### config.mk
export PLATFORM = ihp-sg13g2
export DESIGN_NAME = systolic_result_drain
export DESIGN_NICKNAME = d
export VERILOG_FILES = /design/src/rtl/systolic_result_drain_pkg.sv /design/src/rtl/systolic_result_drain_skew_delay_line.sv /design/src/rtl/systolic_result_drain.sv
export SDC_FILE = /design/constraint.sdc
export NUM_CORES = 1
export LEC_CHECK = 0
export BUFFER_PORTS_ARGS = -buffer_cell sg13g2_buf_2
export CELL_PAD_IN_SITES_DETAIL_PLACEMENT = 0
export CELL_PAD_IN_SITES_GLOBAL_PLACEMENT = 1
export CORE_ASPECT_RATIO = 0.75
export CORE_MARGIN = 20
export CORE_UTILIZATION = 46
export DETAILED_ROUTE_END_ITERATION = 6
export MAX_ROUTING_LAYER = Metal4
export PLACE_DENSITY = 0.79
export SETUP_SLACK_MARGIN = 0.1
export SLEW_MARGIN = 20
export SYNTH_ARGS = -nofsm -noshare
export SYNTH_HDL_FRONTEND = slang
export SYNTH_SLANG_ARGS = --single-unit
### constraint.sdc
create_clock -name clk -period 9.3 [get_ports clk]
set_clock_uncertainty 0.2 [all_clocks]
set_input_delay 1.86 -clock clk [delete_from_list [all_inputs] [get_ports clk]]
set_output_delay 1.86 -clock clk [all_outputs]
set_load 0.01 [all_outputs]
### src/rtl/systolic_result_drain_pkg.sv
// Shared constants and state type for the systolic result drain.
package systolic_result_drain_pkg;

    localparam int N   = 4;
    localparam int M   = 18;
    localparam int WIN = 2 * N - 1;

    typedef enum logic [1:0] {
        IDLE    = 2'd0,
        CAPTURE = 2'd1,
        DRAIN   = 2'd2
    } state_t;

endpackage

### src/rtl/systolic_result_drain_skew_delay_line.sv
// Fixed-length register chain used to undo the diagonal skew of one column.
module skew_delay_line #(
    parameter int DEPTH = 1,
    parameter int W     = 8
) (
    input  logic         clk,
    input  logic         rst,
    input  logic [W-1:0] i_d,
    output logic [W-1:0] o_q
);

    if (DEPTH == 0) begin : g_wire
        logic w_unused;
        assign w_unused = clk ^ rst;
        assign o_q      = i_d;
    end else begin : g_chain
        logic [W-1:0] r_stage [DEPTH];

        always_ff @(posedge clk or posedge rst) begin
            if (rst) begin
                for (int i = 0; i < DEPTH; i++) r_stage[i] <= '0;
            end else begin
                r_stage[0] <= i_d;
                for (int i = 1; i < DEPTH; i++) r_stage[i] <= r_stage[i-1];
            end
        end

        assign o_q = r_stage[DEPTH-1];
    end

endmodule

### src/rtl/systolic_result_drain.sv
// Re-aligns skewed PE-array column outputs into whole rows and buffers them behind valid/ready.
module systolic_result_drain
    import systolic_result_drain_pkg::*;
(
    input  logic           clk,
    input  logic           rst,
    input  logic           start,
    input  logic [N*M-1:0] col_data,
    output logic           busy,
    output logic           start_err,
    output logic           out_valid,
    input  logic           out_ready,
    output logic [N*M-1:0] out_row,
    output logic           out_last
);

    localparam int PW = $clog2(N);
    localparam int CW = $clog2(N + 1);
    localparam int WW = $clog2(WIN);

    logic [N*M-1:0] w_aligned;

    // Column c is delayed N-1-c cycles so every column's row r lands together.
    for (genvar c = 0; c < N; c++) begin : g_col
        skew_delay_line #(
            .DEPTH(N - 1 - c),
            .W    (M)
        ) u_dly (
            .clk(clk),
            .rst(rst),
            .i_d(col_data[c*M +: M]),
            .o_q(w_aligned[c*M +: M])
        );
    end

    state_t         r_state;
    logic [WW-1:0]  r_win;
    logic           r_err;
    logic [N*M-1:0] r_mem [N];
    logic [N-1:0]   r_last_mem;
    logic [PW-1:0]  r_rd;
    logic [PW-1:0]  r_wr;
    logic [CW-1:0]  r_cnt;

    logic           w_win_end;
    logic           w_push;
    logic           w_pop;
    logic [CW-1:0]  w_cnt_nxt;

    function automatic logic [PW-1:0] nxt_ptr(input logic [PW-1:0] p);
        return (p == PW'(N - 1)) ? '0 : p + 1'b1;
    endfunction

    // Aligned rows exist from window offset N-1 onward; the final offset carries row N-1.
    assign w_win_end = (r_win == WW'(WIN - 1));
    assign w_push    = (r_state == CAPTURE) && (r_win >= WW'(N - 1));
    assign out_valid = (r_cnt != '0);
    assign w_pop     = out_valid && out_ready;
    assign w_cnt_nxt = r_cnt + CW'(w_push) - CW'(w_pop);

    always_ff @(posedge clk or posedge rst) begin
        if (rst) begin
            r_state <= IDLE;
            r_win   <= '0;
            r_err   <= 1'b0;
        end else begin
            case (r_state)
                IDLE: begin
                    if (start) begin
                        r_state <= CAPTURE;
                        r_win   <= '0;
                    end
                end
                CAPTURE: begin
                    if (w_win_end) begin
                        r_win   <= '0;
                        r_state <= (w_cnt_nxt == '0) ? IDLE : DRAIN;
                    end else begin
                        r_win <= r_win + 1'b1;
                    end
                end
                DRAIN: begin
                    if (w_cnt_nxt == '0) r_state <= IDLE;
                end
                default: r_state <= IDLE;
            endcase
            if (start && (r_state != IDLE)) r_err <= 1'b1;
        end
    end

    always_ff @(posedge clk or posedge rst) begin
        if (rst) begin
            r_rd       <= '0;
            r_wr       <= '0;
            r_cnt      <= '0;
            r_last_mem <= '0;
            for (int i = 0; i < N; i++) r_mem[i] <= '0;
        end else begin
            if (w_push) begin
                r_mem[r_wr]      <= w_aligned;
                r_last_mem[r_wr] <= w_win_end;
                r_wr             <= nxt_ptr(r_wr);
            end
            if (w_pop) r_rd <= nxt_ptr(r_rd);
            r_cnt <= w_cnt_nxt;
        end
    end

    assign busy      = (r_state != IDLE);
    assign start_err = r_err;
    assign out_row   = out_valid ? r_mem[r_rd] : '0;
    assign out_last  = out_valid & r_last_mem[r_rd];

endmodule

**Word level (Yosys, flattened, before mapping)**

Index checks and enable logic that the tools add are counted.

- Add/subtract/negate cells: 5
- Order comparisons: 7
- Equality and inequality tests: 8
- Mux-type cells: 22
- Bitwise gates (word level): 3
- Reduce and logical (&&, ||, !) cells: 12

Operators with widths:

| cell | number |
|---|---|
| bitwise mux 288 bit | 1 |
| two-way mux 72 bit | 4 |
| binary-select mux 72 bit (select 2 bit) | 1 |
| demux 72 bit (select 2 bit) | 1 |
| two-way mux 2 bit | 6 |
| equality test 2 bit (second input constant) | 3 |
| greater-or-equal comparator 3 bit (second input constant) | 2 |
| < comparator 2 x 3 -> 1 bit (second input constant) | 2 |
| two-way mux 3 bit | 2 |
| inequality test 2 bit (second input constant) | 3 |
| inverter 2 -> 3 bit | 2 |
| one-hot mux 2 bit (3 select lines) | 1 |
| one-hot mux 3 bit (2 select lines) | 1 |
| logical AND 1 bit | 5 |
| adder 2 x 1 -> 2 bit (second input constant) | 2 |
| bitwise mux 4 bit | 1 |
| nonzero test 2 bit | 2 |
| adder 3 x 1 -> 3 bit | 1 |
| adder 3 x 1 -> 3 bit (second input constant) | 1 |
| equality test 3 bit (second input constant) | 1 |
| greater-or-equal comparator 3 x 2 -> 1 bit (second input constant) | 1 |
| zero test 3 bit | 1 |
| < comparator 3 x 1 -> 1 bit (second input constant) | 1 |
| AND reduction 3 bit | 1 |
| other kinds (10) | 11 |

- Bits in registers: 413
- Bits of input ports: 76
- Output and inout port bits: 76
- Logic and storage cells: 74

**Logic depth before layout (Yosys ltp)**

- Word-level depth: 8
- Depth in mapped cells: 10
- Mapped depth without buffers: 5

**Hierarchy**

From an unflattened synthesis, not the netlist that was laid out.

- Cell total of the unflattened synthesis: 1036
- Area, all modules: 31222.1 sq um

Modules (own cells, without submodules):

| module | times used | cells an instance | area an instance (sq um) |
|---|---|---|---|
| systolic_result_drain | 1 | 871 | 25517.6 |
| skew_delay_line (g_col[0].u_dly) | 1 | 73 | 2783.3 |
| skew_delay_line (g_col[1].u_dly) | 1 | 55 | 1901.5 |
| skew_delay_line (g_col[2].u_dly) | 1 | 19 | 889.1 |
| skew_delay_line (g_col[3].u_dly) | 1 | 18 | 130.6 |

**Worst setup path before layout**

OpenSTA, ideal clock, no wires.

- Path type: flip-flop to output port
- Start: reg r_rd[1]
- End: out out_row[14]
- Data arrival time: 0.917 ns
- Slack: 6.323 ns
- Stages on the path, launching flop included: 6
- Path buffers: 3
- Path through: dfrbpq_1 > buf_1 > buf_2 > buf_4 > mux4_1 > and2_1

- Word-level cells in the longest chain between the ends: 5

RTL lines:

| what | RTL line | text |
|---|---|---|
| from (decl) | systolic_result_drain.sv:41 | `logic [PW-1:0] r_rd;` |
| from (signal assigned) | systolic_result_drain.sv:104 | `if (w_pop) r_rd <= nxt_ptr(r_rd);` |
| inverter 2 -> 3 bit (not written as such) | systolic_result_drain.sv:111 | `assign out_row = out_valid ? r_mem[r_rd] : '0;` |
| binary-select mux 72 bit (select 2 bit) | systolic_result_drain.sv:111 |  |
| two-way mux 72 bit (not written as such) (2 in series) | systolic_result_drain.sv:111 |  |
| two-way mux 72 bit | systolic_result_drain.sv:111 |  |
| to (decl) | systolic_result_drain.sv:13 | `output logic [N*M-1:0] out_row,` |

No other way between the ends. The select of a mux whose other input is x is not followed.

**Worst setup path after layout**

- Start: reg r_rd[1]
- End: out out_row[24]

Same word-level chain as after synthesis.

==> key figures <==
Drt
  – Highest Signal Layer: Metal4
  – DR WL Metal4: 220 µm
  – Vias per cell: 6.71
  – DR iter-0 viols: 272
  – Per-cell routed wire length: between 30 and 40 µm
  – Via count: 8793
  – Metal3 WL: 24800 µm
  – Total Routed Length: 49500 µm
  – Final antenna-violating net count: 0
  – DRT Pass-1 Iters: 4
  – DRC: 0
  – Metal2 WL: approximately 25000 µm

Yosys
  – Top cell type's share of synthesized area: 0.654
  – Main synth FF type: dfrbpq_1
  – Syn nets: ~1100
  – Synth area leader: dfrbpq_1
  – Synth unique cells: 31
  – Synthesis warning total: 1
  – Cell Area, Synth: 30900 µm²
  – Post-synthesis sequential area ratio: 0.654
  – Post-synthesis cell count: slightly below 1000
  – Syn_area_per_cell: 31.7 µm²
  – Synth area leaders: dfrbpq_1 65%, mux2_1 17%, mux4_1 9.0%
  – #FFs+latches synth: 413

Job
  – Max Cap Viol: 0

Worst setup path
  – Crit-path leading delay family: buffers and inverters
  – CP bufs+invs: 5
  – Critical Path Max Stage Delay: 0.42 ns
  – Arrival time at the worst endpoint: 2.53 ns
  – Worst Setup Start Kind: flop
  – Worst-path cell chain: buf_1, buf_1, buf_1, buf_1, mux4_1, and2_1, buf_2
  – CP Class: reg2out
  – R2R Setup Slk: 6.47 ns
  – Critical Path RT: slightly above 7 ns
  – Crit path max fanout: 8
  – Crit end category: output port
  – Worst path slowest cell: buf_1
  – Most frequent CP cell: buf_1

Pwr
  – Pwr per Cell Area: between 150 and 200 nW/µm²
  – Overall Power: roughly 0.007 W
  – Leak: around 2200 nW
  – Max IR drop VDD: 2.04 mV

CTS
  – CTS tree: done
  – CTS root buffer: buf_16
  – CTS Buffer Depth: 3
  – H-tree depth: 3
  – Clock Sinks: 413
  – Worst-Skew Late Latency: approximately 0.28 ns
  – Total CTS buffers: 61
  – Clk pin slew, worst setup/hold paths: 0.03 ns

Die
  – Die Wd: around 340 µm
  – Taps Inserted: 0
  – Initial Utilization: 0.472
  – IO Pins: approximately 150
  – Die height: 265 µm
  – Row count: 58
  – Placeable Area: 65600 µm²
  – Die area: 89800 µm²

Final layout
  – Layout cell share with drive strength beyond 1: 0.171
  – Layout area overhead: 14.8%
  – Area of the multi-input gates: 9290 µm²
  – Final net count: 1383
  – Highest-count cells in the layout ignoring fill and taps: 413 x dfrbpq_1, 292 x mux2_1, 151 x buf_2
  – Fill cells: 3156
  – Antenna cells: 0
  – Most common cell after layout, fill and taps aside: dfrbpq_1
  – Sequential Area: 20200 µm²

Placed design
  – HPWL after detailed placement: 36200 µm
  – PortBufs: roughly 150
  – Gpl congestion: ~0.65

Outcome
  – Status: finished with violations
  – Failing checks: negative hold slack

Global route
  – Vias in the first global route: 10200
  – Total GRT Usage: 0.0990
  – Largest net degree at the start of global routing: 9
  – Initial antenna violation count: 0
  – Grt total ovfl: 0
  – Global-route wire length before repair: 76000 µm

Timing
  – Hold_ws: -0.00731 ns
  – Final hold viol count: 10
  – Final period utilization: 0.493
  – Slew margin rel.: 0.761
  – Max-fanout violation count: 0
  – FMAX: 0.218 GHz
  – Setup violators final: 0
  – Fin crit period: 4.59 ns
  – Max-slew violations: 0
  – Slew of the pin with the lowest slew margin: 0.599 ns
  – Sum Neg Setup Slack: 0 ns
  – RSZ-0062 raised after global routing: no

Hold path
  – Hold crit path type: reg2reg
==> area by class of cell <==
class,instances,area share
sequential,413,0.569
multi-input combinational,491,0.261
timing repair buffer,330,0.0840
clock buffer,66,0.0836
inverter,10,0.00158
==> power breakdown <==
| part | total (W) | internal [W] | switching (W) |
|---|---|---|---|
| Clock | 0.00153 | 0.00102 | 0.000504 |
| Combinational | 0.00179 | 0.00111 | 0.000680 |
| Sequential | 0.00358 | 0.00333 | 0.000253 |
==> cell usage after synthesis (7+ instances only) <==
library cell and instances:
and2_1 76, buf_1 17, buf_16 14, buf_4 9
buf_8 19, dfrbpq_1 413, inv_1 10, mux2_1 292
mux4_1 73, nand2_1 7, o21ai_1 7
==> routing by layer <==
layer,vias up,track usage
Metal1,4596,-
Metal2,4168,0.159
Metal3,29,0.129
Metal4,0,0
Metal5,-,-
==> registers in the layout, indices dropped and copies added (netlist names) <==
| signal | flops |
|---|---|
| start_err | 1 |
| r_last_mem | 4 |
| g_col.u_dly.o_q | 54 |
| r_cnt | 3 |
| r_state | 2 |
| r_wr | 2 |
| g_col.u_dly.g_chain.r_stage | 54 |
| r_rd | 2 |
| r_mem | 288 |
| r_win | 3 |
==> path summary, 6_finish.rpt <==
kind                       depth (start not counted)                            endpoint                          startpoint
max reg2reg                                        8                          r_mem[246]                          r_state[0]
max                                                7                         out_row[24]                             r_rd[1]
max in group asynchronous                          9                             r_wr[0]                                 rst
min                                                0              g_col[1].u_dly.o_q[12]  g_col[1].u_dly.g_chain.r_stage[30]
min reg2reg                                        0              g_col[1].u_dly.o_q[12]  g_col[1].u_dly.g_chain.r_stage[30]
min in group asynchronous                          2  g_col[1].u_dly.g_chain.r_stage[31]                                 rst
==> logic make-up after synthesis <==
kind of cell	after synthesis	synth area share
and+or+nand+nor	102	0.0303
xor gates and xnor gates	5	0.00235
muxes	365	0.261
DFF	413	0.654
buffers and inverters	73	0.0461
AOI/OAI and AO/OA	19	0.00639
==> timing repair <==
action / 4_1_cts / 5_1_grt
hold buffers: 34 / 1
hold endpoints to repair: 34 / 1
resized for setup: 0 / 0
setup buffers: 0 / 0
==> metrics by stage <==
step	cells	hold slack (ns)	cell area [µm²]	util	worst slack (ns)
final	1310	-0.00731	35500	0.542	4.71
after global routing	1310	0.00269	35500	0.542	4.56
after CTS	1309	0.0000996	35500	0.542	4.68
after detailed placement	1209	-0.0158	32000	0.488	5.01
after global placement	1209	-0.0161	32000	0.488	5.08
after floorplan	977	-0.0164	31000	-	3.53
Note: power is estimated with default switching activity, not from simulation.
